[src/rtl/dvs_ravens_pkg.sv]
// dvs_ravens_pkg: shared widths, opcodes and spike packet helpers for the DVS-to-RAVENS path
package dvs_ravens_pkg;
  localparam int TIMESTAMP_US_BITS = 32;
  localparam int RAVENS_PKT_BITS = 32;
  localparam int NEURON_ID_BITS = 21;
  localparam logic [2:0] OP_SPIKE = 3'b000;
  localparam logic [2:0] OP_RUN = 3'b001;
  localparam logic [2:0] OP_START = 3'b010;
  typedef struct packed {
    logic [2:0] op;
    logic [NEURON_ID_BITS-1:0] neuron_id;
    logic [7:0] charge;
  } spike_pkt_t;
  typedef enum logic [2:0] {S_EMPTY, S_LOAD, S_READY, S_OFFER, S_JUDGE, S_HOLD} out_state_e;
  function automatic spike_pkt_t make_spike_pkt(input logic [NEURON_ID_BITS-1:0] neuron_id,
                                                input logic [7:0] charge);
    make_spike_pkt = '{op: OP_SPIKE, neuron_id: neuron_id, charge: charge};
  endfunction
endpackage

[src/rtl/dvs_spike_fifo.sv]
// dvs_spike_fifo: synchronous FIFO with registered read; pop data appears on rdata_o the cycle after pop_i
module dvs_spike_fifo #(
  parameter int W = 64,
  parameter int DEPTH = 16
) (
  input  logic         clk,
  input  logic         rst,
  input  logic         push_i,
  input  logic         pop_i,
  input  logic [W-1:0] wdata_i,
  output logic [W-1:0] rdata_o,
  output logic         full_o,
  output logic         empty_o
);
  localparam int AW = $clog2(DEPTH);
  logic [W-1:0] mem_q [DEPTH];
  logic [W-1:0] rdata_q;
  logic [AW:0] wr_q, rd_q;
  logic do_push, do_pop;
  assign empty_o = wr_q == rd_q;
  assign full_o = (wr_q[AW] != rd_q[AW]) && (wr_q[AW-1:0] == rd_q[AW-1:0]);
  assign do_pop = pop_i && !empty_o;
  // a pop frees the head slot in the same edge, so a full FIFO can still take a write
  assign do_push = push_i && (!full_o || do_pop);
  assign rdata_o = rdata_q;
  always_ff @(posedge clk)
    if (do_push) mem_q[wr_q[AW-1:0]] <= wdata_i;
  always_ff @(posedge clk) begin
    if (rst) begin
      wr_q <= '0;
      rd_q <= '0;
      rdata_q <= '0;
    end else begin
      if (do_push) wr_q <= wr_q + 1'b1;
      if (do_pop) begin
        rdata_q <= mem_q[rd_q[AW-1:0]];
        rd_q <= rd_q + 1'b1;
      end
    end
  end
endmodule

[src/rtl/dvs_ravens_spike_queue.sv]
// dvs_ravens_spike_queue: maps DVS events to RAVENS spike packets, queues them and offers them to the transmitter
module dvs_ravens_spike_queue
  import dvs_ravens_pkg::*;
#(
  parameter int DEPTH = 16,
  parameter int CLKS_PER_US = 50,
  parameter int SENSOR_W = 128,
  parameter int DS_SHIFT = 2,
  parameter logic [7:0] SPIKE_CHARGE = 8'h01
) (
  input  logic                          clk,
  input  logic                          rst,
  input  logic                          evt_valid,
  output logic                          evt_ready,
  input  logic [$clog2(SENSOR_W)-1:0]   evt_x,
  input  logic [$clog2(SENSOR_W)-1:0]   evt_y,
  input  logic                          evt_polarity,
  input  logic [TIMESTAMP_US_BITS-1:0]  evt_timestamp_us,
  output logic [TIMESTAMP_US_BITS-1:0]  time_us,
  output logic                          new_spike,
  output logic [TIMESTAMP_US_BITS-1:0]  ravens_spike_timestamp_us,
  output logic [RAVENS_PKT_BITS-1:0]    ravens_spike,
  input  logic                          rdy_for_next_spike,
  input  logic                          sent_spike,
  output logic [15:0]                   spikes_dropped
);
  localparam int PW = CLKS_PER_US > 1 ? $clog2(CLKS_PER_US) : 1;
  localparam int NW = NEURON_ID_BITS;
  localparam int EW = TIMESTAMP_US_BITS + RAVENS_PKT_BITS;
  logic [PW-1:0] presc_q;
  logic [TIMESTAMP_US_BITS-1:0] time_q;
  logic [15:0] drop_q;
  logic [NW-1:0] row, col, nid;
  logic [EW-1:0] rdata;
  logic wrap, push, pop, advance, drop, fifo_full, fifo_empty;
  out_state_e state_q, state_d;
  assign wrap = presc_q == PW'(CLKS_PER_US - 1);
  assign row = NW'(evt_y >> DS_SHIFT);
  assign col = NW'(evt_x >> DS_SHIFT);
  assign nid = ((row * NW'(SENSOR_W >> DS_SHIFT) + col) << 1) | NW'(evt_polarity);
  assign evt_ready = !fifo_full;
  assign push = evt_valid && evt_ready;
  // the spike in the holding register is released on a reject or a send; EMPTY always looks for work
  assign advance = state_q == S_EMPTY || (state_q == S_JUDGE && rdy_for_next_spike) ||
                   (state_q == S_HOLD && sent_spike);
  assign pop = advance && !fifo_empty;
  assign drop = state_q == S_JUDGE && rdy_for_next_spike;
  dvs_spike_fifo #(.W(EW), .DEPTH(DEPTH)) u_fifo (
    .clk(clk),
    .rst(rst),
    .push_i(push),
    .pop_i(pop),
    .wdata_i({evt_timestamp_us, make_spike_pkt(nid, SPIKE_CHARGE)}),
    .rdata_o(rdata),
    .full_o(fifo_full),
    .empty_o(fifo_empty)
  );
  always_comb begin
    state_d = state_q;
    if (advance) state_d = fifo_empty ? S_EMPTY : S_LOAD;
    else
      case (state_q)
        S_LOAD:  state_d = S_READY;
        S_READY: state_d = rdy_for_next_spike ? S_OFFER : S_READY;
        S_OFFER: state_d = S_JUDGE;
        S_JUDGE: state_d = S_HOLD;
        S_HOLD:  state_d = rdy_for_next_spike ? S_OFFER : S_HOLD;
        default: state_d = S_EMPTY;
      endcase
  end
  always_ff @(posedge clk) begin
    if (rst) begin
      state_q <= S_EMPTY;
      presc_q <= '0;
      time_q <= '0;
      drop_q <= '0;
    end else begin
      state_q <= state_d;
      presc_q <= wrap ? '0 : presc_q + 1'b1;
      time_q <= time_q + TIMESTAMP_US_BITS'(wrap);
      drop_q <= drop_q + 16'(drop && drop_q != 16'hFFFF);
    end
  end
  assign time_us = time_q;
  assign new_spike = state_q == S_OFFER;
  assign ravens_spike = rdata[RAVENS_PKT_BITS-1:0];
  assign ravens_spike_timestamp_us = rdata[EW-1:RAVENS_PKT_BITS];
  assign spikes_dropped = drop_q;
endmodule

[config.mk]
export PLATFORM = asap7
export DESIGN_NAME = dvs_ravens_spike_queue
export DESIGN_NICKNAME = d
export VERILOG_FILES = /design/src/rtl/dvs_ravens_pkg.sv /design/src/rtl/dvs_spike_fifo.sv /design/src/rtl/dvs_ravens_spike_queue.sv
export SDC_FILE = /design/constraint.sdc
export NUM_CORES = 1
export LEC_CHECK = 0
export BUFFER_PORTS_ARGS = -buffer_cell BUFx2_ASAP7_75t_R
export CAP_MARGIN = 5
export CORE_MARGIN = 1.2
export CORE_UTILIZATION = 55
export CORNER = TC
export DETAILED_ROUTE_END_ITERATION = 7
export PLACE_DENSITY_LB_ADDON = 0.05
export SYNTH_ARGS = -nofsm -noshare
export SYNTH_HDL_FRONTEND = slang
export SYNTH_HIERARCHICAL = 1
export SYNTH_MINIMUM_KEEP_SIZE = 0
export SYNTH_SLANG_ARGS = --single-unit
export TNS_END_PERCENT = 5
[constraint.sdc]
# times in ps, capacitances in fF
create_clock -name clk -period 450 [get_ports clk]
set_input_delay 45 -clock clk [delete_from_list [all_inputs] [get_ports clk]]
set_output_delay 45 -clock clk [all_outputs]
set_load 5 [all_outputs]
[asap7_excerpts/config.mk]
# Excerpt of asap7/config.mk
# A value set with ?= is a default, which the design's own settings replace.
export DONT_USE_CELLS          = *x1p*_ASAP7* *xp*_ASAP7*
export DONT_USE_CELLS          += SDF* ICG*
export PLACE_DENSITY ?= 0.60
export MIN_ROUTING_LAYER       ?= M2
export MIN_CLK_ROUTING_LAYER   ?= M4
export MAX_ROUTING_LAYER       ?= M7
[asap7_excerpts/tech.lef]
# Excerpt of asap7/lef/asap7_tech_1x_201209.lef
LAYER M2
  TYPE ROUTING ;
  DIRECTION HORIZONTAL ;
  WIDTH 0.018 ;
  PITCH 0.045 0.036 ;
END M2
LAYER M3
  TYPE ROUTING ;
  DIRECTION VERTICAL ;
  PITCH 0.036 ;
  WIDTH 0.018 ;
END M3
LAYER M4
  TYPE ROUTING ;
  DIRECTION HORIZONTAL ;
  PITCH 0.048 ;
  WIDTH 0.024 ;
END M4
LAYER M5
  TYPE ROUTING ;
  DIRECTION VERTICAL ;
  PITCH 0.048 ;
  WIDTH 0.024 ;
END M5
LAYER M6
  TYPE ROUTING ;
  DIRECTION HORIZONTAL ;
  PITCH 0.064 ;
  WIDTH 0.032 ;
END M6
LAYER M7
  TYPE ROUTING ;
  DIRECTION VERTICAL ;
  PITCH 0.064 ;
  WIDTH 0.032 ;
  TYPE ROUTING ;
  DIRECTION VERTICAL ;
END M7
# Excerpt of asap7/lef/asap7sc7p5t_28_R_1x_220121a.lef
SITE asap7sc7p5t
  CLASS CORE ;
  SIZE 0.054 BY 0.270 ;
END asap7sc7p5t
[asap7_excerpts/setRC.tcl]
# Excerpt of asap7/setRC.tcl
# Resistance in kohm and capacitance in fF, per um of wire. Final timing uses extracted values instead.
set_layer_rc -layer M2 -resistance 4.62311E-02 -capacitance 1.84542E-01
set_layer_rc -layer M3 -resistance 3.63251E-02 -capacitance 1.53955E-01
set_layer_rc -layer M4 -resistance 2.03083E-02 -capacitance 1.89434E-01
set_layer_rc -layer M5 -resistance 1.93005E-02 -capacitance 1.71593E-01
set_layer_rc -layer M6 -resistance 1.18619E-02 -capacitance 1.76146E-01
set_layer_rc -layer M7 -resistance 1.25311E-02 -capacitance 1.47030E-01
set_wire_rc -signal -resistance 3.23151E-02 -capacitance 1.73323E-01
set_wire_rc -clock -resistance 5.13971E-02 -capacitance 1.44549E-01
[asap7_excerpts/cells.lib]
/* Excerpt of the cell library that the flow read, with its values unchanged. Cells: for some kinds
   of gate, the type with the most total area after synthesis of the first run. It also covers part
   of the worst setup path after layout of the first run. Some of that path's arcs have their delay
   table, in full. Where several tables fit an arc's edges, the slowest sets its delay; tables that
   set no delay on this path are left out. Further tables are examples, with their first few index
   points only. All files have the units and conditions of the first. Other cells, attributes and
   tables are omitted. */
/* asap7/lib/NLDM/asap7sc7p5t_AO_RVT_TT_nldm_211120.lib.gz */
library (asap7sc7p5t_AO_RVT_TT_nldm_211120) {
  delay_model : table_lookup;
  capacitive_load_unit (1,ff);
  leakage_power_unit : "1pW";
  time_unit : "1ps";
  voltage_unit : "1V";
  nom_temperature : 25;
  nom_voltage : 0.7;
  operating_conditions (PVT_0P7V_25C) {
    process : 1;
    temperature : 25;
    voltage : 0.7;
  }
  lu_table_template (delay_template_7x7_x1) {
    variable_1 : input_net_transition;
    variable_2 : total_output_net_capacitance;
  }
  cell (AO21x1_ASAP7_75t_R) {
    area : 0.08748;
    leakage_power () {
      value : 121.333;
    }
    pin (Y) {
      direction : output;
      function : "(A1 * A2) + (B)";
    }
    pin (A1) {
      direction : input;
      capacitance : 0.556025;
    }
    pin (A2) {
      direction : input;
      capacitance : 0.57002;
    }
    pin (B) {
      direction : input;
      capacitance : 0.570737;
    }
  }
  cell (AO33x2_ASAP7_75t_R) {
    area : 0.1458;
    pin (Y) {
      direction : output;
      function : "(A1 * A2 * A3) + (B1 * B2 * B3)";
      timing () {
        related_pin : "B3";
        timing_sense : positive_unate;
        timing_type : combinational;
        when : "(A1 * A2 * !A3 * B1 * B2)";
        cell_fall (delay_template_7x7_x1) {
          index_1 ("5, 10, 20, 40, 80, 160, 320");
          index_2 ("1.44, 2.88, 5.76, 11.52, 23.04, 46.08, 92.16");
          values ( \
            "40.9076, 45.1466, 51.8315, 62.9116, 82.7162, 120.606, 195.659", \
            "42.337, 46.5784, 53.3051, 64.3595, 84.1719, 122.057, 197.123", \
            "45.3435, 49.5949, 56.2868, 67.404, 87.2112, 125.113, 200.162", \
            "51.9634, 56.2183, 62.9197, 74.0338, 93.8525, 131.739, 206.806", \
            "64.8551, 69.1617, 75.9118, 87.0552, 106.908, 144.788, 219.846", \
            "84.5521, 89.2192, 96.1675, 107.72, 127.581, 165.693, 240.728", \
            "111.815, 117.079, 124.619, 136.674, 156.883, 194.926, 270.081" \
          );
        }
      }
    }
    pin (A1) {
      direction : input;
      capacitance : 0.492687;
    }
    pin (A2) {
      direction : input;
      capacitance : 0.428966;
    }
    pin (A3) {
      direction : input;
      capacitance : 0.462165;
    }
    pin (B1) {
      direction : input;
      capacitance : 0.525446;
    }
    pin (B2) {
      direction : input;
      capacitance : 0.467888;
    }
    pin (B3) {
      direction : input;
      capacitance : 0.489034;
    }
  }
}
/* asap7/lib/NLDM/asap7sc7p5t_OA_RVT_TT_nldm_211120.lib.gz */
library (asap7sc7p5t_OA_RVT_TT_nldm_211120) {
  cell (OA21x2_ASAP7_75t_R) {
    area : 0.10206;
    leakage_power () {
      value : 177.822;
    }
    pin (Y) {
      direction : output;
      function : "(A1 * B) + (A2 * B)";
    }
    pin (A1) {
      direction : input;
      capacitance : 0.554684;
    }
    pin (A2) {
      direction : input;
      capacitance : 0.584891;
    }
    pin (B) {
      direction : input;
      capacitance : 0.572654;
    }
  }
}
/* asap7/lib/NLDM/asap7sc7p5t_SEQ_RVT_TT_nldm_220123.lib */
library (asap7sc7p5t_SEQ_RVT_TT_nldm_220123) {
  power_lut_template (passive_power_template_7x1) {
    variable_1 : input_transition_time;
  }
  cell (DFFHQNx1_ASAP7_75t_R) {
    area : 0.2916;
    leakage_power () {
      value : 229.737;
    }
    pin (QN) {
      direction : output;
      function : "IQN";
    }
    pin (CLK) {
      direction : input;
      capacitance : 0.474736;
      internal_power () {
        when : "(!D * !QN)";
        fall_power (passive_power_template_7x1) {
          index_1 ("5, 10, 20");
          values ( \
            "0.573837, 0.570405, 0.564506" \
          );
        }
      }
    }
    pin (D) {
      direction : input;
      capacitance : 0.558822;
    }
    ff (IQN,IQNN) {
      clocked_on : "CLK";
      next_state : "!D";
    }
  }
}
/* asap7/lib/NLDM/asap7sc7p5t_SIMPLE_RVT_TT_nldm_211120.lib.gz */
library (asap7sc7p5t_SIMPLE_RVT_TT_nldm_211120) {
  lu_table_template (delay_template_7x7_x1) {
    variable_1 : input_net_transition;
    variable_2 : total_output_net_capacitance;
  }
  power_lut_template (power_template_7x7_x1) {
    variable_1 : input_transition_time;
    variable_2 : total_output_net_capacitance;
  }
  cell (AND2x2_ASAP7_75t_R) {
    area : 0.08748;
    pin (Y) {
      direction : output;
      function : "(A * B)";
      timing () {
        related_pin : "A";
        timing_sense : positive_unate;
        timing_type : combinational;
        cell_fall (delay_template_7x7_x1) {
          index_1 ("5, 10, 20, 40, 80, 160, 320");
          index_2 ("1.44, 2.88, 5.76, 11.52, 23.04, 46.08, 92.16");
          values ( \
            "19.9919, 23.1239, 28.4419, 38.1415, 57.0317, 94.551, 169.473", \
            "21.725, 24.9537, 30.1952, 40.002, 58.8645, 96.4032, 171.287", \
            "25.4196, 28.5315, 33.8085, 43.554, 62.4467, 99.9708, 174.893", \
            "32.0602, 35.2617, 40.5906, 50.3558, 69.2527, 106.786, 181.715", \
            "42.0096, 45.4473, 51.0381, 60.9304, 79.8153, 117.313, 192.227", \
            "56.0245, 59.8294, 65.762, 75.786, 94.7709, 132.358, 207.182", \
            "75.3548, 79.7091, 86.2756, 96.7841, 115.751, 153.2, 228.1" \
          );
        }
      }
    }
    pin (A) {
      direction : input;
      capacitance : 0.483326;
    }
    pin (B) {
      direction : input;
      capacitance : 0.526322;
    }
  }
  cell (NAND2x1_ASAP7_75t_R) {
    area : 0.08748;
    leakage_power () {
      value : 91.2355;
    }
    pin (Y) {
      direction : output;
      function : "(!A) + (!B)";
      internal_power () {
        related_pin : "B";
        rise_power (power_template_7x7_x1) {
          index_1 ("5, 10");
          index_2 ("0.72, 1.44");
          values ( \
            "0.193895, 0.201608", \
            "0.186267, 0.19231" \
          );
        }
      }
    }
    pin (A) {
      direction : input;
      capacitance : 0.990183;
    }
    pin (B) {
      direction : input;
      capacitance : 0.990331;
    }
  }
  cell (NOR2x1_ASAP7_75t_R) {
    area : 0.08748;
    leakage_power () {
      value : 82.0628;
    }
    pin (Y) {
      direction : output;
      function : "(!A * !B)";
    }
    pin (A) {
      direction : input;
      capacitance : 1.00136;
    }
    pin (B) {
      direction : input;
      capacitance : 1.01718;
    }
  }
}
* After elaboration in Yosys (flattened, before gate mapping) *
Memory sizes are Yosys's and may differ from the RTL's. A register that Yosys moved wholly into a read port is not among the register bits.
Cells that the tools add are included.

storage, ports and cells
  bits in registers = 131
  latch bits = 0
  memory bits (writable) = 704
  ROM bits = 0
  output and inout port bits = 114
  memories = 1

operators by class
  add/sub/neg operators = 6
  multipliers = 0
  divide/modulo/power cells = 0
  order comparisons = 0
  equality and inequality tests = 10
  shift operators = 0
  multiplexer cells = 7
  bitwise logic cells = 1
  reduce and logical (&&, ||, !) cells = 15

memories
  memory        words  bits a word  read ports  clocked after Yosys merged registers in  wr ports  RTL line              source
  u_fifo.mem_q  16     44           1           1                                        1         dvs_spike_fifo.sv:16  logic [W-1:0] mem_q [DEPTH];

operator list
  cell                    number
  $add A32 B1 Y32         1
  $add A16 B1 Y16         1
  $ne A16 B16 Y1 const B  1
  $pmux W3 S5             1
  $or A12 B1 Y12          1
  $add A10 B5 Y11         1
  $add A5 B1 Y5 const B   2
  $logic_and A1 B1 Y1     8
  $add A6 B1 Y6 const B   1
  $eq A3 B2 Y1 const B    2
  $eq A3 B3 Y1 const B    2
  $eq A6 B6 Y1 const B    1
  $mux W3                 2
  $eq A5 B5 Y1            1
  $eq A4 B4 Y1            1
  $mux W1                 4
  $eq A3 B1 Y1 const B    1
  $logic_not A3 Y1        1
  $logic_or A1 B1 Y1      3
  $logic_not A1 Y1        2
  $reduce_or A2 Y1        1
  $ne A1 B1 Y1            1

* Logic depth before layout (Yosys ltp) *
Gate-level depths: netlist of the first run.

  depth in word-level cells = 10
  depth in mapped cells = 13
  depth with buffers taken out = 10

* Modules after synthesis *
Netlist of the first run, hierarchy kept.

by module, submodules not included
  module                  times used  cells each  area an instance (um2)
  dvs_spike_fifo          1           5,543       729.335
  dvs_ravens_spike_queue  1           345         43.317

* Worst setup path before layout of the first run *
OpenSTA, ideal clock, no wires.

  kind = register to register
  start point = register u_fifo.rd_q[2]
  end point = memory u_fifo/mem_q[11][42] in the netlist's numbering
  setup time = 17.7 ps
  arrival = 427.7 ps
  required time = 432.3 ps
  slack = 4.6 ps
  cell stages (with the launch flop) = 14
  buffers on the path = 5
  path through = DFFHQNx1 > BUFx3 > XOR2x2 > OR5x1 > BUFx2 > BUFx2 > INVx1 > AOI211x1 > INVx1 > AOI21x1 > BUFx6f > BUFx4f > AOI21x1 > AO21x2

on the way
  word-level cells in the longest chain between the ends = 8
  elaborated cells between the ends (all ways) = 12
  classes of those cells = eq/ne (2); mux (2); reduce/logical (8)

ends and longest elaborated chain
  item                           RTL line                      source
  from (decl)                    dvs_spike_fifo.sv:18          logic [AW:0] wr_q, rd_q;
  from (signal assigned)         dvs_spike_fifo.sv:37          rd_q <= rd_q + 1'b1;
  $eq A5 B5 Y1                   dvs_spike_fifo.sv:20          assign empty_o = wr_q == rd_q;
  net fifo_empty                 dvs_ravens_spike_queue.sv:35  logic wrap, push, pop, advance, drop, fifo_full, fifo_empty;
  $logic_not A1 Y1               dvs_ravens_spike_queue.sv:46  assign pop = advance && !fifo_empty;
  $logic_and A1 B1 Y1            dvs_ravens_spike_queue.sv:46
  net pop                        dvs_ravens_spike_queue.sv:35
  $logic_and A1 B1 Y1            dvs_spike_fifo.sv:22          assign do_pop = pop_i && !empty_o;
  $logic_or A1 B1 Y1             dvs_spike_fifo.sv:24          assign do_push = push_i && (!full_o || do_pop);
  $logic_and A1 B1 Y1            dvs_spike_fifo.sv:24
  $mux W1                        dvs_spike_fifo.sv:27          if (do_push) mem_q[wr_q[AW-1:0]] <= wdata_i;
  $mux W1 (implied by the code)  dvs_spike_fifo.sv:27
  to (decl)                      dvs_spike_fifo.sv:16

The timed path passes the listed nets, and every way through them passes these cells.

* Final worst setup path of the first run *
  start point = register u_fifo.rd_q[0]
  end point = register u_fifo.rdata_q[32] (netlist: u_fifo/rdata_o[32]) (read register of u_fifo.mem_q)

on the way
  word-level cells in the longest chain between the ends = 4

ends and longest elaborated chain
  item                 RTL line                                            source
  $eq A5 B5 Y1         dvs_spike_fifo.sv:20
  $logic_not A1 Y1     dvs_spike_fifo.sv:22, dvs_ravens_spike_queue.sv:46
  $logic_and A1 B1 Y1  dvs_ravens_spike_queue.sv:46
  $logic_and A1 B1 Y1  dvs_spike_fifo.sv:22
  to (decl)            dvs_spike_fifo.sv:17                                logic [W-1:0] rdata_q;

Parallel ways exist; a longest one is shown, timed or not.
A chain may end at the register's enable or synchronous reset.

* Cells and area after synthesis of the first run, for the excerpt's cell types *
cells by type
  cell type                      number  area (um2)
  DFFHQNx1                       1,155   336.798
  NAND2x1                        1,001   87.567
  AO21x1                         747     65.348
  OA21x2                         478     48.785
  NOR2x1                         461     40.328
  AO33x2                         120     17.496
  AND2x2                         124     10.848
  types not in the excerpt (31)  1,802   165.483
  all cells                      5,888   772.653

* Worst setup path after layout of the first run, arc by arc *
Loads are pin plus wire capacitance. Wire resistance can move a delay away from a plain table lookup.

launch
  kind = register to register
  clock arrival at the launching flip-flop = 109.9 ps

arcs
  cell type  arc        transitions   input wire delay (ps)  input slew (ps)  fanout  load (fF)  arc delay (ps)  arrival at the output (ps)
  DFFHQNx3   CLK to QN  rise to fall  0.0                    17.6             2       1.79       71.1            181.0
  BUFx3      A to Y     fall to fall  0.1                    27.9             8       11.30      36.0            217.2
  BUFx6f     A to Y     fall to fall  1.3                    32.2             90      76.39      41.2            259.7
  AND2x2     A to Y     fall to fall  17.1                   120.7            6       6.71       59.6            336.4
  BUFx10     A to Y     fall to fall  0.5                    31.5             41      47.62      36.3            373.3
  AO33x2     B3 to Y    fall to fall  41.4                   132.3            1       0.65       75.2            489.9
  OA21x2     A1 to Y    fall to fall  0.0                    15.5             1       0.71       24.7            514.7
  OA211x2    A1 to Y    fall to fall  0.1                    11.3             1       0.70       31.2            545.9

end of the path
  arrival = 545.9 ps
  required time = 549.5 ps
  slack = 3.6 ps

==> results of run 1 <==
-- power by group through the flow --
stage	Clock [W]	Sequential, W	Combinational [W]
after floorplan	0	0.00405	0.00179
after global placement	0	0.00408	0.00206
after detailed placement	0	0.00408	0.00207
after CTS	0.00221	0.00398	0.00210
after global routing	0.00229	0.00399	0.00225
final	0.00220	0.00397	0.00216
-- worst min-delay path: cells and delay by family --
family | cells | cell delay (ps)
compound gates | 1 | 17
buf+inv | 3 | 55
simple gates | 1 | 19
-- state kept, by name, indices dropped and copies added (netlist names) --
name / count
state_q: 3
u_fifo/rdata_o: 64
u_fifo/rd_q: 5
u_fifo/wr_q: 5
time_us: 32
u_fifo/mem_q: 1024
spikes_dropped: 16
presc_q: 6
-- stage by stage --
step | util (%) | setup slack (ps) | setup TNS (ps)
floorplan | - | 4.62 | 0
global placement | 56.0 | 9.27 | 0
detailed placement | 56.0 | 1.86 | 0
CTS | 58.5 | 3.97 | 0
global route | 58.6 | -0.557 | -0.783
finish | 58.6 | 3.60 | 0
-- how the worst min path moves through the flow --
stage,start,endpoint,slack (ps)
after floorplan,evt_timestamp_us[25],u_fifo/mem_q[10][57],53
after global placement,spikes_dropped[15],spikes_dropped[15],56
after detailed placement,spikes_dropped[15],spikes_dropped[15],57
after CTS,sent_spike,state_q[2],0.3
after global routing,evt_timestamp_us[31],u_fifo/mem_q[7][63],0.3
final,evt_x[3],u_fifo/mem_q[7][10],10
-- kinds of logic after synthesis --
logic type	Yosys count	share of synthesized area [%]
AO/OA/AOI/OAI	1958	26.9
flip-flops	1155	43.6
other	2	0.0113
buffers and inverters	853	7.19
AND/OR/NAND/NOR	1891	21.7
XOR/XNOR	29	0.617
-- synthesized netlist by cell type --
| cell type | instances | area (sq um) |
|---|---|---|
| AND2x2 | 124 | 10.8 |
| AND2x4 | 5 | 0.729 |
| AND3x1 | 51 | 4.46 |
| AND4x1 | 7 | 0.714 |
| AND5x1 | 8 | 0.933 |
| AO21x1 | 747 | 65.3 |
| AO21x2 | 89 | 9.08 |
| AO31x2 | 2 | 0.467 |
| AO32x1 | 10 | 1.17 |
| AO33x2 | 120 | 17.5 |
| AOI211x1 | 2 | 0.350 |
| AOI21x1 | 211 | 24.6 |
| AOI221x1 | 46 | 9.39 |
| BUFx2 | 431 | 31.4 |
| BUFx3 | 109 | 9.54 |
| BUFx4f | 7 | 0.816 |
| BUFx6f | 4 | 0.583 |
| DFFHQNx1 | 1155 | 337 |
| INVx1 | 301 | 13.2 |
| INVx2 | 1 | 0.0583 |
| NAND2x1 | 1001 | 87.6 |
| NAND3x1 | 1 | 0.160 |
| NOR2x1 | 461 | 40.3 |
| NOR3x1 | 4 | 0.642 |
| OA211x2 | 211 | 24.6 |
| OA21x2 | 478 | 48.8 |
| OA31x2 | 18 | 3.94 |
| OAI21x1 | 22 | 2.57 |
| OAI22x1 | 2 | 0.292 |
| OR2x2 | 8 | 0.700 |
| OR3x1 | 177 | 15.5 |
| OR4x1 | 26 | 2.65 |
| OR5x1 | 18 | 2.10 |
| TIEHIx1 | 1 | 0.0437 |
| TIELOx1 | 1 | 0.0437 |
| XNOR2x1 | 8 | 1.40 |
| XNOR2x2 | 14 | 2.25 |
| XOR2x2 | 7 | 1.12 |
-- repair_timing --
item | in CTS | in global routing
gates cloned | 0 | 2
hold buffers | 142 | 0
setup buffers | 0 | 8
hold endpoints to repair | 698 | 0
setup endpoints to repair | 3 | 427
gates resized for setup | 1 | 13
pin swaps | 0 | 5
-- per-layer routing --
layer | track usage, % | vias up | part of all wire, %
M1 | - | 20000 | -
M2 | 33.9 | 29700 | 41
M3 | 27.0 | 2823 | 48
M4 | 2.18 | 216 | 9.3
M5 | 1.41 | 0 | 1.6
M6 | 0 | 0 | 0
M7 | 0 | - | 0
-- final cells by class --
type,instances,area [sq um]
inverter,302,13.4
clock buffer,98,24.2
clock inverter,12,1.25
multi-input combinational,3878,381
sequential,1155,337
tap,346,10.1
timing repair buffer,458,44.9
fill,7336,577
tie,147,6.43
==> out/results.ini, run 1 <==
[grt]
grt_util_all_layers_pct=13.3
grt_pass1_vias=45300
wire_length_of_the_first_global_routing_pass_microns=26600
pin_count_of_the_biggest_net_entering_global_routing=141
grt_overflow=0

[hold_path]
type_of_the_worst_min_delay_path=in2reg
min_path_cells=5

[cells_and_area]
stdcell_count=6396
flow.area_growth_from_synthesis_pct=5.84
stdcell_area_sq_um=818
most-common-layout-cells=DFFHQNx1, NAND2x1, AO21x1, OA21x2, NOR2x1
layout-drive-gt1-share_pct=27.5
layout_commonest_cell=DFFHQNx1
n_diodes=0
post_layout_net_count=6055

[route]
detail_route.iter0.violations=1199
wl_m2_microns=7520
wl_per_cell_microns=2.85
drtAntennaViolNets=0
post_drt_via_cell_ratio=8.23
detail_route.first_pass.iterations=4
route.m3.wl_microns=8710
routed_wirelength_microns=18200
drt_drc_violations_left=0
vias=52700
m4_length_microns=1700

[power]
switching_share_pct=30.2
power_w=0.00833
max-vdd-ir-drop_mv=10.3
leakage_component_of_the_power_nw=800
p_switching_w=0.00252
power.sequential.fraction_pct=47.7
power_per_cell_area_nw_per_um2=10200
power.clock.fraction_pct=26.4
comb_power_share_pct=25.9
internal_power_w=0.00581

[clock_network]
clk_transition_reported_paths_ps=19
cts-root-to-sink-buffers=3
cts-root-buf=BUFx8
numCtsBuffers=61
htree_levels=2
clkLatencyLatePin_ps=114
clock_sinks=1155
tritoncts=done

[yosys]
synth.avg_cell_area_sq_um=0.131
synth.yosys.seq_area_share_pct=43.6
synth.lib_cells_used.distinct=38
post_synth_inst_count=5888
synth_area_sq_um=773
ys.warnings.count=33
number_of_register_bits_inferred_by_synthesis=1155

[critical_path]
worst_r2r_endpoint=u_fifo/rdata_o[32]
reg2reg_slack_ps=4
timing.critical_path.required_ps=550
worst_setup_path_endpoint=u_fifo/rdata_o[32]
crit_buf_inv=3
cp_cell_instances=BUFx3 > BUFx6f > AND2x2 > BUFx10 > AO33x2 > OA21x2 > OA211x2
slowest_delay_ps=75
cp_top_family=compound AO/OA/AOI/OAI gates
crit_path_top_delay_cell=AO33x2
timing.critical_path.from_type=register
startpoint=u_fifo/rd_q[0]
path_depth=7
path_max_fanout=90
cp.arrival_ps=546
setup.worst_path.end_class=register
rr_startpoint=u_fifo/rd_q[0]
rr_worst_depth=7
critical_path_class=reg2reg

[placed_design]
portBuffers=161
detailed_place.area_sq_um=780
numPlacedInstances=6134
post_dp_hpwl_microns=9990
place.gp.congestion=0.554

[die]
fp.dieArea_sq_um=1590
die_height_microns=39.9
ios=166
floorplan.rows=138
fp.coreArea_sq_um=1390
initial_core_util_pct=55.4
floorplan.die.width_microns=39.9

[timing]
hold-worst-slack_ps=10.1
setup_repair_after_global_routing_missed_its_margin=true
slew_violations=0
final.min_clock_period_ps=446
fin_skew_ps=13.6
setup_failing_eps_final=0
worst_slew_pin_slew_ps=320
timing.fmax_ghz=2.24
final_min_period_over_clock_period_pct=99.2
hold_viol_final=0
timing.max_slew.rel_slack_pct=0.00141

[run_status]
status=finished, final reports clean

[job]
drv_cap=0

No activity file was read; power rests on OpenSTA's default activity.
==> inputs of run 2 (changes only) <==
--- a/config.mk
+++ b/config.mk
@@ -5,6 +5,7 @@
 export SDC_FILE = /design/constraint.sdc
 export NUM_CORES = 1
 export LEC_CHECK = 0
+export ABC_AREA = 1
 export BUFFER_PORTS_ARGS = -buffer_cell BUFx2_ASAP7_75t_R
 export CAP_MARGIN = 5
 export CORE_MARGIN = 1.2
==> out/results.ini, run 2 <==
[run_status]
status=complete, but fails checks  ; was finished, final reports clean
violated_checks=slew limit

[clock_network]
clk_transition_reported_paths_ps=21  ; was 19 ps
cts_setup_buffers=0  ; unchanged
cts-root-to-sink-buffers=3  ; unchanged
clkLatencyLatePin_ps=97  ; was 114 ps
numCtsBuffers=69  ; was 61
htree_levels=3  ; was 2
tritoncts=done  ; unchanged
cts-root-buf=BUFx16f  ; was BUFx8
clock_sinks=1155  ; unchanged

[yosys]
synthMostInstantiatedCell=OAI21x1  ; was DFFHQNx1
post_synth_inst_count=8107  ; was 5888
synth_top_cell_by_area=DFFHQNx1  ; unchanged
synth.avg_cell_area_sq_um=0.127  ; was 0.131 sq um
number_of_register_bits_inferred_by_synthesis=1155  ; unchanged
async_reset_ff_share_pct=0  ; unchanged
synth.lib_cells_used.distinct=38  ; unchanged
ys.warnings.count=33  ; unchanged
flip_flop_cell_with_the_highest_count_after_synthesis=DFFHQNx1  ; unchanged
synth_area_sq_um=1030  ; was 773 sq um
fraction_of_synthesized_cell_area_taken_by_the_top_area_cell_type_pct=32.7  ; was 43.6%
netlist_top_cells_count=OAI21x1, INVx1, DFFHQNx1, NAND2x1, NAND3x1  ; was DFFHQNx1, NAND2x1, AO21x1, OA21x2, NOR2x1
synth.yosys.seq_area_share_pct=32.7  ; was 43.6%
synth_area_leaders=DFFHQNx1, NAND3x1, OAI21x1  ; was DFFHQNx1, NAND2x1, AO21x1

[die]
floorplan.rows=159  ; was 138
fp.coreArea_sq_um=1860  ; was 1390 sq um
initial_core_util_pct=55.6  ; was 55.4%
floorplan.die.width_microns=45.7  ; was 39.9 microns
die_height_microns=45.7  ; was 39.9 microns
fp.dieArea_sq_um=2090  ; was 1590 sq um
ios=166  ; unchanged

[grt]
grt_overflow=0  ; unchanged
grt_util_all_layers_pct=15.5  ; was 13.3%
grt_pass1_vias=61400  ; was 45300
wire_length_of_the_first_global_routing_pass_microns=39600  ; was 26600 microns
pin_count_of_the_biggest_net_entering_global_routing=85  ; was 141

[placed_design]
portBuffers=161  ; unchanged
place.gp.congestion=0.565  ; was 0.554
post_dp_hpwl_microns=15200  ; was 9990 microns
detailed_place.area_sq_um=1030  ; was 780 sq um

[cells_and_area]
flip_flop_count_of_the_largest_register_after_layout=1024  ; unchanged
n_diodes=0  ; unchanged
n_fill_cell=9996  ; was 7336
stdcell_area_sq_um=1070  ; was 818 sq um
layout-drive-gt1-share_pct=11.2  ; was 27.5%
flow.area_growth_from_synthesis_pct=3.76  ; was 5.84%
layout_commonest_cell=OAI21x1  ; was DFFHQNx1
post_layout_net_count=7910  ; was 6055
most-common-layout-cells=OAI21x1, INVx1, DFFHQNx1, NAND2x1, NAND3x1  ; was DFFHQNx1, NAND2x1, AO21x1, OA21x2, NOR2x1

[timing]
timing.max_slew.rel_slack_pct=-2.71  ; was 0.00141%
setup_failing_eps_final=0  ; unchanged
hold_viol_final=0  ; unchanged
hold-worst-slack_ps=13.1  ; was 10.1 ps
final.setup.tns_ps=0  ; unchanged
slew_violations=18  ; was 0
final.min_clock_period_ps=434  ; was 446 ps
timing.fmax_ghz=2.30  ; was 2.24 GHz
worst_slew_pin_slew_ps=329  ; was 320 ps
fin_skew_ps=9.15  ; was 13.6 ps
setup_repair_after_global_routing_missed_its_margin=false  ; was true
final_min_period_over_clock_period_pct=96.4  ; was 99.2%

[route]
routed_wirelength_microns=27700  ; was 18200 microns
m4_length_microns=2960  ; was 1700 microns
detail_route.iter0.violations=885  ; was 1199
detail_route.first_pass.iterations=4  ; unchanged
drtAntennaViolNets=0  ; unchanged
drt_drc_violations_left=0  ; unchanged
wl_per_cell_microns=3.33  ; was 2.85 microns
post_drt_via_cell_ratio=8.54  ; was 8.23
vias=70900  ; was 52700
wl_m2_microns=10400  ; was 7520 microns
route.m3.wl_microns=13700  ; was 8710 microns

[job]
drv_cap=0  ; unchanged

[power]
max-vdd-ir-drop_mv=7.13  ; was 10.3 mV
power_per_cell_area_nw_per_um2=7970  ; was 10200 nW/um^2
leakage_component_of_the_power_nw=936  ; was 800 nW

[hold_path]
type_of_the_worst_min_delay_path=in2reg  ; unchanged
worst_hold_startpoint=evt_polarity  ; was evt_x[3]

[critical_path]
timing.critical_path.from_type=register  ; unchanged
timing.critical_path.required_ps=529  ; was 550 ps
setup.worst_path.end_class=register  ; unchanged
critical_path_class=reg2reg  ; unchanged
cp.arrival_ps=513  ; was 546 ps
path_max_fanout=30  ; was 90
startpoint=u_fifo/rd_q[2]  ; was u_fifo/rd_q[0]
rr_startpoint=u_fifo/rd_q[2]  ; was u_fifo/rd_q[0]

-- run 2: changes by cell type after synthesis, sizes merged, moves of 88 or more --
cell / previous run / this run
INV: 302 / 1215
OR3: 177 / 9
OA21: 478 / 115
AO21: 836 / 229
OAI22: 2 / 90
NAND3: 1 / 1046
AO33: 120 / 0
AOI21: 211 / 330
OA211: 211 / 1
OAI21: 22 / 1366
NOR2: 461 / 292
BUF: 551 / 784
NAND2: 1001 / 1105
-- run 2: power by group --
part           switching (W)  leakage, nW  total, W  internal [W]
Combinational        0.00132          622   0.00201      0.000687
Clock                0.00116         58.3   0.00294       0.00178
Sequential          0.000122          256   0.00359       0.00347
Total                0.00260          936   0.00854       0.00593
-- run 2: logic make-up (layout without fill, tap and decap cells) --
kind of cell,count (synthesis),after routing,share of synthesized area [%]
buf+inv,1999,1781,11.1
simple gates,2718,2718,31.0
other cells,2,21,0.00848
flops,1155,1155,32.7
xor+xnor,13,13,0.209
compound gates,2220,2220,25.0
-- run 2: per-layer routing --
metal | vias up | part of all wire [%] | GRT usage [%]
M1 | 25400 | - | -
M2 | 41000 | 38 | 37.7
M3 | 4216 | 50 | 32.1
M4 | 307 | 11 | 2.99
M5 | 2 | 2.1 | 2.23
M6 | 2 | 0 | 0.0117
M7 | - | 0.018 | 0.0105
-- run 2: metrics by stage --
step	utilization, %	worst slack [ps]	std cells	total power (W)
after floorplan	-	76.9	8126	0.00539
after global placement	55.6	17.8	8178	0.00568
after detailed placement	55.6	16.4	8178	0.00569
after CTS	57.6	16.5	8306	0.00853
after global routing	57.6	6.25	8306	0.00872
final	57.6	16.0	8306	0.00854
-- run 2: path summary, 6_finish.rpt --
kind	to	slack, ps	cells after the start
worst max register to register	u_fifo/rdata_o[40]	16	9
worst min register to register	spikes_dropped[15]	59	1
worst min-delay path	u_fifo/mem_q[14][8]	13	3
worst max-delay path	u_fifo/rdata_o[40]	16	9
-- run 2: cell type report --
cell class                      count  area [sq um]  share of cell area (%)
Multi-Input combinational cell   4951           581                    54.2
Sequential cell                  1155           337                    31.5
Inverter                         1215          54.3                    5.07
Timing Repair Buffer              445          49.2                    4.59
Clock buffer                      114          36.3                    3.39
Tap cell                          398          11.6                    1.08
Tie cell                           21         0.919                  0.0858
Clock inverter                      7         0.642                  0.0599
-- run 2: critical path, stage by stage (launching register included) --
cell and delay [ps]:
DFFHQNx3 73, BUFx3 65, INVx4 82, BUFx6f 56, AOI21x1 21, OAI21x1 13
NOR2x1 20, NOR2x1 16, NOR2x1 17, AOI21x1 14
-- run 2: timing repair --
action,in CTS,in global routing
resized for setup,0,6
setup endpoints to repair,0,53
hold endpoints to repair,19,0
hold buffers,7,0
==> inputs of run 3 (changes only) <==
--- a/config.mk
+++ b/config.mk
@@ -7,8 +7,7 @@
 export LEC_CHECK = 0
 export ABC_AREA = 1
 export BUFFER_PORTS_ARGS = -buffer_cell BUFx2_ASAP7_75t_R
-export CAP_MARGIN = 5
-export CORE_MARGIN = 1.2
+export CAP_MARGIN = 20
 export CORE_UTILIZATION = 55
 export CORNER = TC
 export DETAILED_ROUTE_END_ITERATION = 7
==> out/results.ini, run 3 (synthesized netlist as in run 2, its figures left out) <==
[die]
fp.coreArea_sq_um=1870  ; was 1860 sq um
floorplan.die.width_microns=45.3  ; was 45.7 microns
die_height_microns=45.3  ; was 45.7 microns
initial_core_util_pct=55.2  ; was 55.6%
fp.dieArea_sq_um=2050  ; was 2090 sq um
floorplan.rows=160  ; was 159
ios=166  ; unchanged

[grt]
pin_count_of_the_biggest_net_entering_global_routing=74  ; was 85
grt_util_all_layers_pct=15.8  ; was 15.5%
grt_overflow=0  ; unchanged
wire_length_of_the_first_global_routing_pass_microns=39500  ; was 39600 microns
grt_pass1_vias=61700  ; was 61400

[power]
p_switching_w=0.00259  ; was 0.00260 W
power.sequential.fraction_pct=42.4  ; was 42.0%
power_per_cell_area_nw_per_um2=7910  ; was 7970 nW/um^2
power_w=0.00846  ; was 0.00854 W
switching_share_pct=30.7  ; was 30.5%
max-vdd-ir-drop_mv=6.94  ; was 7.13 mV
leakage_component_of_the_power_nw=932  ; was 936 nW
comb_power_share_pct=23.8  ; was 23.6%
internal_power_w=0.00587  ; was 0.00593 W
power.clock.fraction_pct=33.8  ; was 34.4%

[route]
drtAntennaViolNets=0  ; unchanged
routed_wirelength_microns=27600  ; was 27700 microns
detail_route.first_pass.iterations=4  ; unchanged
detail_route.iter0.violations=1009  ; was 885
drt_drc_violations_left=0  ; unchanged
vias=70600  ; was 70900
post_drt_via_cell_ratio=8.50  ; was 8.54
wl_per_cell_microns=3.32  ; was 3.33 microns

[critical_path]
rr_startpoint=state_q[1]  ; was u_fifo/rd_q[2]
reg2reg_slack_ps=7  ; was 16 ps
cp_top_family=simple AND/OR/NAND/NOR gates  ; was buffers and inverters
path_max_fanout=73  ; was 30
worst_r2r_endpoint=u_fifo/mem_q[1][57]  ; was u_fifo/rdata_o[40]
crit_buf_inv=3  ; unchanged
slowest_delay_ps=64  ; was 82 ps
timing.critical_path.required_ps=531  ; was 529 ps
crit_path_top_delay_cell=DFFHQNx1  ; was INVx4
rr_worst_depth=10  ; was 9
cp.arrival_ps=524  ; was 513 ps
setup.worst_path.end_class=register  ; unchanged
timing.critical_path.from_type=register  ; unchanged
cp_cell_instances=INVx2 > NOR2x1 > NAND3x1 > AND3x2 > NOR2x1 > OAI21x1 > BUFx6f > BUFx10 > OAI21x1 > NAND2x1  ; was BUFx3 > INVx4 > BUFx6f > AOI21x1 > OAI21x1 > NOR2x1 > NOR2x1 > NOR2x1 > AOI21x1
critical_path_class=reg2reg  ; unchanged

[clock_network]
htree_levels=3  ; unchanged
cts-root-to-sink-buffers=3  ; unchanged
clkLatencyLatePin_ps=100  ; was 97 ps
clock_sinks=1155  ; unchanged
cts-root-buf=BUFx16f  ; unchanged
tritoncts=done  ; unchanged
clk_transition_reported_paths_ps=21  ; about the same
numCtsBuffers=69  ; unchanged

[cells_and_area]
layout-drive-gt1-share_pct=11.0  ; was 11.2%
post_layout_net_count=7902  ; was 7910
most-common-layout-cells=OAI21x1, INVx1, DFFHQNx1, NAND2x1, NAND3x1  ; unchanged
stdcell_area_sq_um=1070  ; about the same
flow.area_growth_from_synthesis_pct=3.65  ; was 3.76%
flip_flop_count_of_the_largest_register_after_layout=1024  ; unchanged
layout_commonest_cell=OAI21x1  ; unchanged
final_core_utilization_pct=57.2  ; was 57.6%
n_diodes=0  ; unchanged

[hold_path]
worst_hold_startpoint=evt_x[6]  ; was evt_polarity
min_path_cells=3  ; unchanged
whs_endpoint=u_fifo/mem_q[15][13]  ; was u_fifo/mem_q[14][8]
type_of_the_worst_min_delay_path=in2reg  ; unchanged

[timing]
hold-worst-slack_ps=13.6  ; was 13.1 ps
hold_viol_final=0  ; unchanged
setup_failing_eps_final=0  ; unchanged
setup_repair_after_global_routing_missed_its_margin=true  ; was false
final_min_period_over_clock_period_pct=98.5  ; was 96.4%
slew_violations=0  ; was 18
timing.fmax_ghz=2.26  ; was 2.30 GHz
timing.max_slew.rel_slack_pct=10.8  ; was -2.71%
fin_skew_ps=13.1  ; was 9.15 ps
worst_slew_pin_slew_ps=285  ; was 329 ps
final.min_clock_period_ps=443  ; was 434 ps

[run_status]
status=finished, final reports clean  ; was complete, but fails checks

[placed_design]
detailed_place.area_sq_um=1030  ; about the same
post_dp_hpwl_microns=15000  ; was 15200 microns
place.gp.congestion=0.560  ; was 0.565
portBuffers=161  ; unchanged

[job]
drv_cap=0  ; unchanged

## run 3: changes by cell type in the layout (fill, tap and decap cells not counted), moves of 2 or more
cell,before,now
BUFx12f,2,6
BUFx4f,13,15
BUFx10,44,34
BUFx3,118,110
## run 3: worst max path at each step
stage | start | to | cells after the start
2_1_floorplan | u_fifo/wr_q[1] | u_fifo/mem_q[8][32] | 12
3_5_place_dp | state_q[1] | u_fifo/mem_q[3][55] | 12
5_1_grt | state_q[1] | u_fifo/mem_q[8][56] | 11
3_3_place_gp | state_q[1] | u_fifo/mem_q[3][0] | 12
6_report | state_q[1] | u_fifo/mem_q[1][57] | 10
4_1_cts | state_q[1] | u_fifo/mem_q[5][55] | 12
## run 3: timing repair
action | CTS | global route
hold endpoints to repair | 22 | 0
setup endpoints to repair | 0 | 201
hold buffers | 7 | 0
resized for setup | 0 | 15
setup buffers | 0 | 0
## run 3: cell type report
class                   instances  area, sq um
clock inverters                 7        0.583
repair buffers                437         49.3
tie cells                      21        0.919
clock buffers                 110         35.0
flip-flops and latches       1155          337
multi-input cells            4951          580
fillers                      9900          799
well taps                     401         11.7
inverters                    1215         54.3
## run 3: metal layers
layer  wire [microns]  share of wire [%]  global-route usage, %
M7                  0                  0                      0
M3              13800                 50                   33.2
M6                  1             0.0036                      0
M5                516                1.9                   2.29
M4               2800                 10                   2.64
M2              10500                 38                   38.4
## run 3: through the flow
stage               worst slack (ps)  TNS, ps  cells
floorplan                       76.9        0   8126
global placement                16.2        0   8173
detailed placement              14.5        0   8173
CTS                             8.76        0   8297
global route                   -4.25    -55.5   8297
finish                          6.85        0   8297
## run 3: worst min-delay path: stages
cell	delay, ps
BUFx2	44
NAND3x1	30
NAND2x1	9
## run 3: power groups by stage
stage	Combinational, W	Clock (W)	Sequential, W
after global routing	0.00210	0.00295	0.00360
after floorplan	0.00172	0	0.00368
after global placement	0.00199	0	0.00369
final	0.00201	0.00286	0.00359
after CTS	0.00200	0.00286	0.00359
after detailed placement	0.00200	0	0.00369
